### src/rtl/spi_target_regfile.sv
// SPI mode-0 target that decodes command/address/data frames into a small 8-bit register file.
// All SPI pins are oversampled in the clk_in domain; register 0 is a read-only ID byte.
module spi_target_regfile #(
  parameter int          NUM_REGS = 8,
  parameter logic [7:0]  ID_VALUE = 8'hD1,
  parameter int          SYNC_FF  = 2
) (
  input  logic                  clk_in,
  input  logic                  reset,
  input  logic                  spi_sck_i,
  input  logic                  spi_csn_i,
  input  logic                  spi_mosi_i,
  output logic                  spi_miso_o,
  output logic                  spi_miso_oe_o,
  output logic [NUM_REGS*8-1:0] regs_o,
  output logic                  wr_valid_o,
  output logic [6:0]            wr_addr_o,
  output logic [7:0]            wr_data_o,
  output logic                  frame_active_o
);

  localparam int         AW         = (NUM_REGS > 1) ? $clog2(NUM_REGS) : 1;
  localparam logic [7:0] NUM_REGS_W = 8'(NUM_REGS);

  typedef enum logic [1:0] {IDLE, CMD, WDATA, RDATA} state_t;

  logic [SYNC_FF-1:0] sck_sync_reg, csn_sync_reg, mosi_sync_reg;
  logic               sck_prev_reg;
  logic               sck_s, csn_s, mosi_s, sck_rise, sck_fall;

  state_t     state_reg;
  logic [2:0] bit_cnt_reg;
  logic [6:0] addr_reg;
  logic [6:0] shift_reg;
  logic [7:0] shift_in;
  logic [7:0] tx_reg;
  logic       miso_oe_reg;
  logic       wr_valid_reg;
  logic [6:0] wr_addr_reg;
  logic [7:0] wr_data_reg;
  logic [7:0] regs_reg [0:NUM_REGS-1];

  // csn synchronizer resets high so an idle bus never looks like a frame start
  always_ff @(posedge clk_in or negedge reset) begin
    if (!reset) begin
      sck_sync_reg  <= '0;
      csn_sync_reg  <= '1;
      mosi_sync_reg <= '0;
      sck_prev_reg  <= 1'b0;
    end else begin
      sck_sync_reg  <= {sck_sync_reg[SYNC_FF-2:0], spi_sck_i};
      csn_sync_reg  <= {csn_sync_reg[SYNC_FF-2:0], spi_csn_i};
      mosi_sync_reg <= {mosi_sync_reg[SYNC_FF-2:0], spi_mosi_i};
      sck_prev_reg  <= sck_s;
    end
  end

  assign sck_s    = sck_sync_reg[SYNC_FF-1];
  assign csn_s    = csn_sync_reg[SYNC_FF-1];
  assign mosi_s   = mosi_sync_reg[SYNC_FF-1];
  assign sck_rise = sck_s & ~sck_prev_reg;
  assign sck_fall = ~sck_s & sck_prev_reg;
  assign shift_in = {shift_reg, mosi_s};

  function automatic logic in_range(input logic [6:0] a);
    return ({1'b0, a} < NUM_REGS_W);
  endfunction

  function automatic logic [7:0] read_byte(input logic [6:0] a);
    if (a == 7'd0)       return ID_VALUE;
    else if (in_range(a)) return regs_reg[a[AW-1:0]];
    else                  return 8'h00;
  endfunction

  always_ff @(posedge clk_in or negedge reset) begin
    if (!reset) begin
      state_reg    <= IDLE;
      bit_cnt_reg  <= '0;
      addr_reg     <= '0;
      shift_reg    <= '0;
      tx_reg       <= '0;
      miso_oe_reg  <= 1'b0;
      wr_valid_reg <= 1'b0;
      wr_addr_reg  <= '0;
      wr_data_reg  <= '0;
      for (int i = 0; i < NUM_REGS; i++) regs_reg[i] <= '0;
    end else begin
      wr_valid_reg <= 1'b0;
      if (csn_s) begin
        state_reg   <= IDLE;
        bit_cnt_reg <= '0;
        miso_oe_reg <= 1'b0;
        tx_reg      <= '0;
      end else begin
        case (state_reg)
          IDLE: begin
            state_reg   <= CMD;
            bit_cnt_reg <= '0;
          end
          CMD: if (sck_rise) begin
            shift_reg   <= shift_in[6:0];
            bit_cnt_reg <= bit_cnt_reg + 3'd1;
            if (bit_cnt_reg == 3'd7) begin
              addr_reg <= shift_in[6:0];
              if (shift_in[7]) begin
                state_reg   <= RDATA;
                tx_reg      <= read_byte(shift_in[6:0]);
                miso_oe_reg <= 1'b1;
              end else begin
                state_reg <= WDATA;
              end
            end
          end
          WDATA: if (sck_rise) begin
            shift_reg   <= shift_in[6:0];
            bit_cnt_reg <= bit_cnt_reg + 3'd1;
            if (bit_cnt_reg == 3'd7) begin
              addr_reg <= addr_reg + 7'd1;
              if (addr_reg != 7'd0 && in_range(addr_reg)) begin
                regs_reg[addr_reg[AW-1:0]] <= shift_in;
                wr_valid_reg <= 1'b1;
                wr_addr_reg  <= addr_reg;
                wr_data_reg  <= shift_in;
              end
            end
          end
          RDATA: begin
            if (sck_rise) begin
              bit_cnt_reg <= bit_cnt_reg + 3'd1;
              if (bit_cnt_reg == 3'd7) begin
                addr_reg <= addr_reg + 7'd1;
                tx_reg   <= read_byte(addr_reg + 7'd1);
              end
            // the fall right after a byte boundary must keep the freshly loaded MSB
            end else if (sck_fall && bit_cnt_reg != 3'd0) begin
              tx_reg <= {tx_reg[6:0], 1'b0};
            end
          end
          default: state_reg <= IDLE;
        endcase
      end
    end
  end

  genvar gi;
  generate
    for (gi = 0; gi < NUM_REGS; gi++) begin : g_regs
      if (gi == 0) begin : g_id
        assign regs_o[7:0] = ID_VALUE;
      end else begin : g_rw
        assign regs_o[gi*8 +: 8] = regs_reg[gi];
      end
    end
  endgenerate

  assign spi_miso_o     = miso_oe_reg & tx_reg[7];
  assign spi_miso_oe_o  = miso_oe_reg;
  assign wr_valid_o     = wr_valid_reg;
  assign wr_addr_o      = wr_addr_reg;
  assign wr_data_o      = wr_data_reg;
  assign frame_active_o = ~csn_s;

endmodule

### config.mk
export PLATFORM = asap7
export DESIGN_NAME = spi_target_regfile
export DESIGN_NICKNAME = d
export VERILOG_FILES = /design/src/rtl/spi_target_regfile.sv
export SDC_FILE = /design/constraint.sdc
export NUM_CORES = 1
export LEC_CHECK = 0
export ABC_AREA = 1
export BUFFER_PORTS_ARGS = -buffer_cell BUFx2_ASAP7_75t_R
export CAP_MARGIN = 30
export CORE_MARGIN = 0.5
export CORE_UTILIZATION = 30
export CORNER = BC
export DETAILED_ROUTE_END_ITERATION = 16
export GPL_ROUTABILITY_DRIVEN = 0
export HOLD_SLACK_MARGIN = 15.0
export PLACE_DENSITY = 0.56
export SYNTH_ARGS = -nofsm -noshare
export SYNTH_HDL_FRONTEND = slang
export SYNTH_SLANG_ARGS = --single-unit
### constraint.sdc
# times in ps, capacitances in fF
create_clock -name clk_in -period 250 [get_ports clk_in]
set_input_delay 50 -clock clk_in [delete_from_list [all_inputs] [get_ports clk_in]]
set_output_delay 50 -clock clk_in [all_outputs]
set_load 5 [all_outputs]
==> impl_metrics.tcl, run 1 <==
set metrics [dict create \
    final_cell_mix "112 x INVx1, 111 x TIEHIx1, 107 x DFFASRHQNx1" \
    wirelength_um 2200 \
    cellLeakagePower_nw 54.2 \
    critPathLaunchType "flip-flop" \
    fp.coreArea_um2 308 \
    seq_area_frac_synth 0.436 \
    synth_area_um2 93.0 \
    slew_viol_final 0 \
    critPathMaxFanout 19 \
    fmax_mhz 4340 \
    syn_area_per_cell_um2 0.133 \
    synthAdderAreaFrac 0 \
    post_cts_resize_count 0 \
    end_kind "flip-flop" \
    post-route-util 0.353 \
    p_total_mw 1.31 \
    fin_crit_ps 230 \
    die_h_um 18.6 \
    tns_ps 0 \
    hp-class "input pin to flip-flop" \
    num_vias 6712 \
    start_util 0.302 \
    die-area_um2 346 \
    worstMarginPinSlew_ps 94.8 \
    yosys.area_share.simple 0.186 \
    synth_seq_cells 107 \
    outcome "finished clean" \
    ios 88 \
    clk_latency_ps 52 \
    power.density_nw_per_um2 12000 \
    path_cells "INVx1 > NOR2x2 > NAND2x2 > AO21x1" \
    grt_pass1_wl_um 3350 \
    root_buffer "BUFx4" \
    cp_slowest_cell "DFFASRHQNx1" \
    rrSetupSlack_ps 20 \
    layout_commonest_cell "INVx1" \
    synth_cells 699 \
    cp.required_ps 287 \
    globalRouteOverflowTotal 0 \
    clk_path_buf_depth 2 \
    final_hold_viol_count 0 \
    cts_sinks 107 \
    rsz0062_at_grt "false" \
    critPathMaxStageDelay_ps 65 \
    wl_per_cell_um 2.15 \
    drv_cap 0 \
    first_iter_violations 117 \
    syn_to_final_growth_pct 16.7 \
    place.port_buffers 79 \
    grt_pass1_vias 5957 \
    grt_max_degree 38 \
    path_delay_family "simple AND/OR/NAND/NOR gates" \
    first_pass_iters 3 \
    finalCritPeriodShare 0.921 \
    vias_per_cell 6.57 \
    hold_ws_ps 18.5 \
    clkTransAtPathRegs_ps 26 \
    synth_compound_area_frac 0.271 \
    num-nets-final 892 \
    synthXorXnorAreaFrac 0.00690 \
    die_x_um 18.6 \
    yosys.cell_types.count 34 \
    drt.antenna.violating_nets 0 \
    ctsHtreeMaxLevel 3 \
    filler_cell_count 1571 \
    drc_errors 0 \
    ir_drop_mv 4.50 \
    fin_skew_ps 4.66 \
    arrival_ps 267 \
    rows 65 \
    grt_use_total 0.0788 \
    yosysWarningCount 1 \
    diodes 0 \
    path_buf_inv 1 \
    cts_buffers 9 \
    crit_type "flip-flop to flip-flop" \
    largest_reg_flops 56 \
    hpwl_um 1620 \
    finalSetupViolCount 0 \
    timing.slew.headroom 0.704 \
    drive_gt1_frac 0.213 \
    synth_comb_area_leader "compound AO/OA/AOI/OAI gates" \
    cts_tree "done" \
]
==> power breakdown <==
group          total [mW]  switching, mW  internal (mW)
Sequential          0.403         0.0113          0.392
Clock               0.354          0.238          0.115
Combinational       0.549          0.356          0.193
Total                1.31          0.606          0.700
==> layout make-up <==
| class | instances | area (um^2) | share of cell area |
|---|---|---|---|
| tie | 115 | 5.03 | 0.0463 |
| timing repair buffer | 111 | 8.85 | 0.0815 |
| tap | 130 | 3.79 | 0.0349 |
| clock buffer | 11 | 1.06 | 0.00980 |
| inverter | 117 | 5.21 | 0.0479 |
| clock inverter | 5 | 0.948 | 0.00873 |
| multi-input combinational | 426 | 43.1 | 0.397 |
| sequential | 107 | 40.6 | 0.374 |
==> kinds of logic (layout without fill, tap and decap cells) <==
logic type | count (synthesis) | count (layout)
xor gates and xnor gates | 4 | 4
and+or+nand+nor | 184 | 184
other | 2 | 115
AOI/OAI and AO/OA | 238 | 238
DFF | 107 | 107
buffers and inverters | 164 | 244
==> synth_stat cells <==
cell | n | share of area
INVx1 | 112 | 0.053
DFFASRHQNx1 | 107 | 0.44
AO21x1 | 101 | 0.095
NOR2x1 | 94 | 0.088
NAND2x1 | 44 | 0.041
OAI21x1 | 44 | 0.055
BUFx2 | 32 | 0.025
AOI21x1 | 27 | 0.034
OA21x2 | 21 | 0.023
AND3x1 | 19 | 0.018
AOI22x1 | 16 | 0.025
AO22x1 | 9 | 0.013
AO21x2 | 8 | 0.0088
BUFx3 | 7 | 0.0066
NAND2x2 | 7 | 0.011
BUFx6f | 6 | 0.0094
NOR2x2 | 6 | 0.0094
AND2x2 | 4 | 0.0038
AO32x1 | 4 | 0.0050
INVx2 | 4 | 0.0025
XOR2x2 | 4 | 0.0069
AND2x4 | 3 | 0.0047
NAND3x1 | 3 | 0.0052
OA211x2 | 3 | 0.0038
OAI22x1 | 3 | 0.0047
AOI211x1 | 2 | 0.0038
BUFx4f | 2 | 0.0025
AND3x2 | 1 | 0.0011
AND4x1 | 1 | 0.0011
INVx3 | 1 | 0.00078
OR2x2 | 1 | 0.00094
OR4x1 | 1 | 0.0011
TIEHIx1 | 1 | 0.00047
TIELOx1 | 1 | 0.00047
==> per-layer routing <==
layer	GRT usage	vias to the layer above	wire [um]	part of all wire
M4	0.0150	53	152	0.069
M3	0.158	317	1080	0.49
M2	0.197	3841	927	0.42
M6	0	0	0	0
M5	0.0130	0	40	0.018
M7	0	-	0	0
M1	-	2501	-	-
==> worst reg2reg max path, stage by stage (launching register included) <==
cell and delay (ps):
DFFASRHQNx1 65, INVx1 25, NOR2x2 40, NAND2x2 56
AO21x1 30
==> repair_timing <==
action	4_1_cts	5_1_grt
setup buffers	0	0
hold buffers	8	0
endpoints found under the setup margin	0	0
endpoints found under the hold margin	9	0
==> stage by stage <==
step / area, um^2 / setup slack (ps) / std cells
after floorplan: 98.0 / 13.9 / 812
after global placement: 106 / 26.2 / 998
after detailed placement: 106 / 24.8 / 998
after CTS: 109 / 20.1 / 1022
after global routing: 109 / 14.7 / 1022
final: 109 / 19.8 / 1022
==> final timing paths <==
kind / end / depth (start not counted) / from
hold / removal: sck_sync_reg[0] / 3 / spi_sck_i
hold reg to reg: sck_sync_reg[1] / 1 / sck_sync_reg[0]
setup / recovery: regs_o[43] / 4 / addr_reg[1]
max in group asynchronous: csn_sync_reg[1] / 3 / reset
setup reg to reg: regs_o[43] / 4 / addr_reg[1]
min in group asynchronous: regs_o[39] / 3 / reset
Power figures use the tool's default switching activity.
==> run 2, diff against run 1 <==
PLACE_DENSITY = 0.57   (was 0.56)
clock period = 210 ps   (was 250 ps; I/O delays follow)
==> run 2 against run 1 <==
Against the previous run: maximum frequency rose by 12%; cell count grew 4.0%; global-route usage is 0.17 points higher; hold slack gained 3.5 ps; via count rose by 5.8%; sequential share of layout area shrank 1.4 points; routed wire length is 7.1% higher; sequential cell count unchanged; die area did not move; core utilization rose by 1.4 points.
==> impl_metrics.tcl, run 2 (same netlist as run 1, synthesis figures left out) <==
set metrics [dict create \
    drt.antenna.violating_nets 0 \
    num-nets-final 933 \
    final_cell_mix "111 x TIEHIx1, 109 x INVx1, 107 x DFFASRHQNx1" \
    p_seq_frac 0.306 \
    ir_drop_mv 6.07 \
    globalRouteOverflowTotal 0 \
    largest_reg_flops 56 \
    finalSetupViolCount 0 \
    layout_commonest_cell "TIEHIx1" \
    grt_pass1_vias 6090 \
    end_kind "flip-flop" \
    p_sw_mw 0.723 \
    worstRegToRegCells 8 \
    die_x_um 18.6 \
    wl_per_cell_um 2.21 \
    clk_path_buf_depth 2 \
    whs_path_depth 4 \
    grt_max_degree 52 \
    first_pass_iters 3 \
    slew_viol_final 0 \
    syn_to_final_growth_pct 21.4 \
    ios 88 \
    diodes 0 \
    fin_crit_ps 206 \
    p_sw_frac 0.462 \
    power.density_nw_per_um2 13900 \
    num_vias 7102 \
    finalCritPeriodShare 0.980 \
    timing.slew.headroom 0.488 \
    grt_use_total 0.0805 \
    die_h_um 18.6 \
    hp-class "input pin to flip-flop" \
    cp.required_ps 251 \
    outcome "finished clean" \
    rsz0062_at_grt "true" \
    arrival_ps 247 \
    fmax_mhz 4860 \
    vias_per_cell 6.68 \
    filler_cell_count 1595 \
    cellLeakagePower_nw 60.5 \
    final_hold_viol_count 0 \
    crit_type "flip-flop to flip-flop" \
    ctsHtreeMaxLevel 3 \
    cts_sinks 107 \
    rows 65 \
    die-area_um2 346 \
    critPathLaunchType "flip-flop" \
    start_util 0.302 \
    clkTransAtPathRegs_ps 25 \
    worstMarginPinSlew_ps 164 \
    drv_cap 0 \
    hpwl_um 1660 \
    p_clk_frac 0.263 \
    p_comb_frac 0.431 \
    place.port_buffers 79 \
    cts_tree "done" \
    wirelength_um 2350 \
    cts_buffers 9 \
    tns_ps 0 \
    drc_errors 0 \
    fp.coreArea_um2 308 \
    root_buffer "BUFx4" \
    critPathMaxFanout 8 \
    first_iter_violations 103 \
    clk_latency_ps 54 \
    fin_skew_ps 6.44 \
    grt_pass1_wl_um 3410 \
    drive_gt1_frac 0.256 \
    post-route-util 0.367 \
    p_int_mw 0.843 \
]
## run 2: through the flow
stage	hold slack [ps]	power, mW	instance area (um^2)	setup slack, ps	std cells
2_1_floorplan	16.2	1.05	98.2	-25.3	812
3_3_place_gp	31.2	1.16	108	6.03	1022
3_5_place_dp	31.2	1.16	108	3.47	1022
4_1_cts	17.5	1.57	111	-1.77	1049
5_1_grt	18.1	1.62	113	-1.25	1063
6_report	22.0	1.57	113	4.10	1063
## run 2: power by group through the flow
stage	Sequential, mW	Clock, mW	Combinational, mW
after floorplan	0.493	0	0.557
after global placement	0.495	0	0.668
after detailed placement	0.495	0	0.668
after CTS	0.480	0.417	0.674
after global routing	0.481	0.438	0.703
final	0.480	0.411	0.675
## run 2: routing by layer
metal,GRT usage,routed length (um)
M7,0,0
M6,0,0
M2,0.197,949
M3,0.163,1160
M5,0.0127,39
M4,0.0189,204
## run 2: cell type report
class,instances,area [um^2],share of cell area
Sequential cell,107,40.6,0.359
Tap cell,130,3.79,0.0336
Tie cell,115,5.03,0.0445
Clock inverter,5,0.656,0.00581
Inverter,117,5.26,0.0466
Multi-Input combinational cell,431,44.4,0.393
Clock buffer,11,1.06,0.00942
Timing Repair Buffer,147,12.2,0.108
## run 2: timing repair
item | in CTS | in global routing
pin swaps | 0 | 16
hold endpoints to repair | 61 | 3
endpoints found under the setup margin | 6 | 49
gates cloned | 0 | 5
setup buffers | 1 | 8
hold buffers | 10 | 1
resized for setup | 0 | 13
## run 2: path summary, 6_finish.rpt
kind                       slack [ps]              end       startpoint
max reg2reg                         4       regs_o[54]   bit_cnt_reg[0]
max                                 4       regs_o[54]   bit_cnt_reg[0]
min in group asynchronous          24        tx_reg[0]            reset
min reg2reg                        28  sck_sync_reg[1]  sck_sync_reg[0]
min                                22  sck_sync_reg[0]        spi_sck_i
max in group asynchronous         118  csn_sync_reg[1]            reset
## run 2: critical path, cell delays in order, from the launching register on
cell	delay (ps)
DFFASRHQNx1	47
NOR2x1	17
NAND2x2	15
NOR2x2	12
AND3x4	23
BUFx3	16
AND2x4	18
NAND2x2	20
AO21x2	20
==> run 3, diff against run 2 <==
CTS_BUF_LIST = BUFx4_ASAP7_75t_R BUFx8_ASAP7_75t_R   (was not set)
SKIP_CTS_REPAIR_TIMING = 1   (was not set)
==> run 3 against run 2 <==
Against the previous run: power grew 0.87%; sequential cell count unchanged; cell count increased by 0.19%; die area is the same; worst setup slack better by 1.6 ps; clock skew rose by 0.063 ps; largest cell class unchanged.
==> impl_metrics.tcl, run 3 (same netlist as run 1, synthesis figures left out) <==
set metrics [dict create \
    first_pass_iters 3 \
    grt_max_degree 52 \
    diodes 0 \
    wl_m3_um 1160 \
    drv_cap 0 \
    critPathMaxFanout 8 \
    globalRouteOverflowTotal 0 \
    p_int_mw 0.854 \
    arrival_ps 253 \
    finalSetupViolCount 0 \
    filler_cell_count 1592 \
    p_total_mw 1.58 \
    cellLeakagePower_nw 60.6 \
    place.port_buffers 79 \
    fin_crit_ps 204 \
    fmax_mhz 4890 \
    end_kind "flip-flop" \
    clk_path_buf_depth 2 \
    die_x_um 18.6 \
    finalCritPeriodShare 0.973 \
    ir_drop_mv 6.10 \
    ios 88 \
    die-area_um2 346 \
    worstRegToRegCells 8 \
    p_sw_frac 0.459 \
    cts_sinks 107 \
    start_util 0.302 \
    final_cell_mix "111 x TIEHIx1, 110 x INVx1, 107 x DFFASRHQNx1" \
    root_buffer "BUFx4" \
    slew_viol_final 0 \
    largest_reg_flops 56 \
    tns_ps 0 \
    layout_commonest_cell "TIEHIx1" \
    p_sw_mw 0.726 \
    worstMarginPinSlew_ps 157 \
    ctsHtreeMaxLevel 3 \
    crit_type "flip-flop to flip-flop" \
    num_vias 7158 \
    timing.slew.headroom 0.510 \
    final_hold_viol_count 0 \
    fp.coreArea_um2 308 \
    clk_latency_ps 55 \
    fin_skew_ps 6.51 \
    grt_use_total 0.0802 \
    power.density_nw_per_um2 14000 \
    cts_buffers 9 \
    first_iter_violations 112 \
    hp-class "input pin to flip-flop" \
    critPathLaunchType "flip-flop" \
    drive_gt1_frac 0.256 \
    cp.required_ps 259 \
    clkTransAtPathRegs_ps 23 \
    wl_per_cell_um 2.21 \
    grt_pass1_vias 6016 \
    dp.cells 1022 \
    outcome "finished clean" \
    vias_per_cell 6.72 \
    p_comb_frac 0.428 \
    rows 65 \
    wirelength_um 2350 \
    p_clk_frac 0.268 \
    grt_pass1_wl_um 3390 \
    syn_to_final_growth_pct 21.5 \
    whs_path_depth 4 \
    cts_tree "done" \
    hold_ws_ps 21.8 \
    p_seq_frac 0.304 \
    num-nets-final 935 \
    hpwl_um 1660 \
    drt.antenna.violating_nets 0 \
    rsz0062_at_grt "true" \
    wl_m2_um 964 \
    final_cells 1065 \
    drc_errors 0 \
    die_h_um 18.6 \
    m4_length_um 191 \
]
-- run 3: cell count changes in the layout (fill, tap and decap cells not counted) --
cell	previous run	this run
INVx1	109	110
BUFx3	45	46
BUFx2	92	91
NOR2x1	91	92
NOR2x2	9	8
INVx2	6	5
BUFx4	9	11
-- run 3: per-layer routing --
layer | vias to the layer above | track usage | part of all wire
M7 | - | 0 | 0
M6 | 0 | 0 | 0
M5 | 0 | 0.0126 | 0.017
M4 | 59 | 0.0190 | 0.081
M3 | 391 | 0.162 | 0.49
M2 | 4117 | 0.197 | 0.41
M1 | 2591 | - | -
-- run 3: stage by stage --
stage               area, um^2  setup slack (ps)   util
finish                     113              5.69  0.367
global route               113             -1.08  0.367
CTS                        110             -1.79  0.357
detailed placement         108              3.47  0.352
global placement           108              6.03  0.352
floorplan                 98.2             -25.3      -
-- run 3: critical path, stage by stage (launching register included) --
cell and delay, ps:
DFFASRHQNx1 48, INVx2 14, NOR2x2 9, BUFx3 16, AO21x1 25, AND2x2 23, BUFx3 19, OA211x2 28
AO21x1 16
-- run 3: power groups by stage --
stage	logic, mW	registers, mW	clock network [mW]
detailed placement	0.668	0.495	0
finish	0.676	0.480	0.424
CTS	0.670	0.480	0.428
floorplan	0.557	0.493	0
global route	0.703	0.481	0.447
global placement	0.668	0.495	0
-- run 3: cell type report --
type / instances / area, um^2 / area share
clock buffer: 11 / 1.12 / 0.00993
inverter: 117 / 5.25 / 0.0464
multi-input combinational: 431 / 44.3 / 0.392
tie: 115 / 5.03 / 0.0445
sequential: 107 / 40.6 / 0.359
tap: 130 / 3.79 / 0.0335
clock inverter: 5 / 0.656 / 0.00580
timing repair buffer: 149 / 12.4 / 0.109
-- run 3: worst paths after layout --
check	slack, ps	end	from
worst min register to register	28	sck_sync_reg[1]	sck_sync_reg[0]
worst max register to register	6	addr_reg[0]	csn_sync_reg[1]
worst min-delay path	22	sck_sync_reg[0]	spi_sck_i
worst max-delay path	6	addr_reg[0]	csn_sync_reg[1]
min in group asynchronous	25	regs_o[19]	reset
max in group asynchronous	110	csn_sync_reg[1]	reset
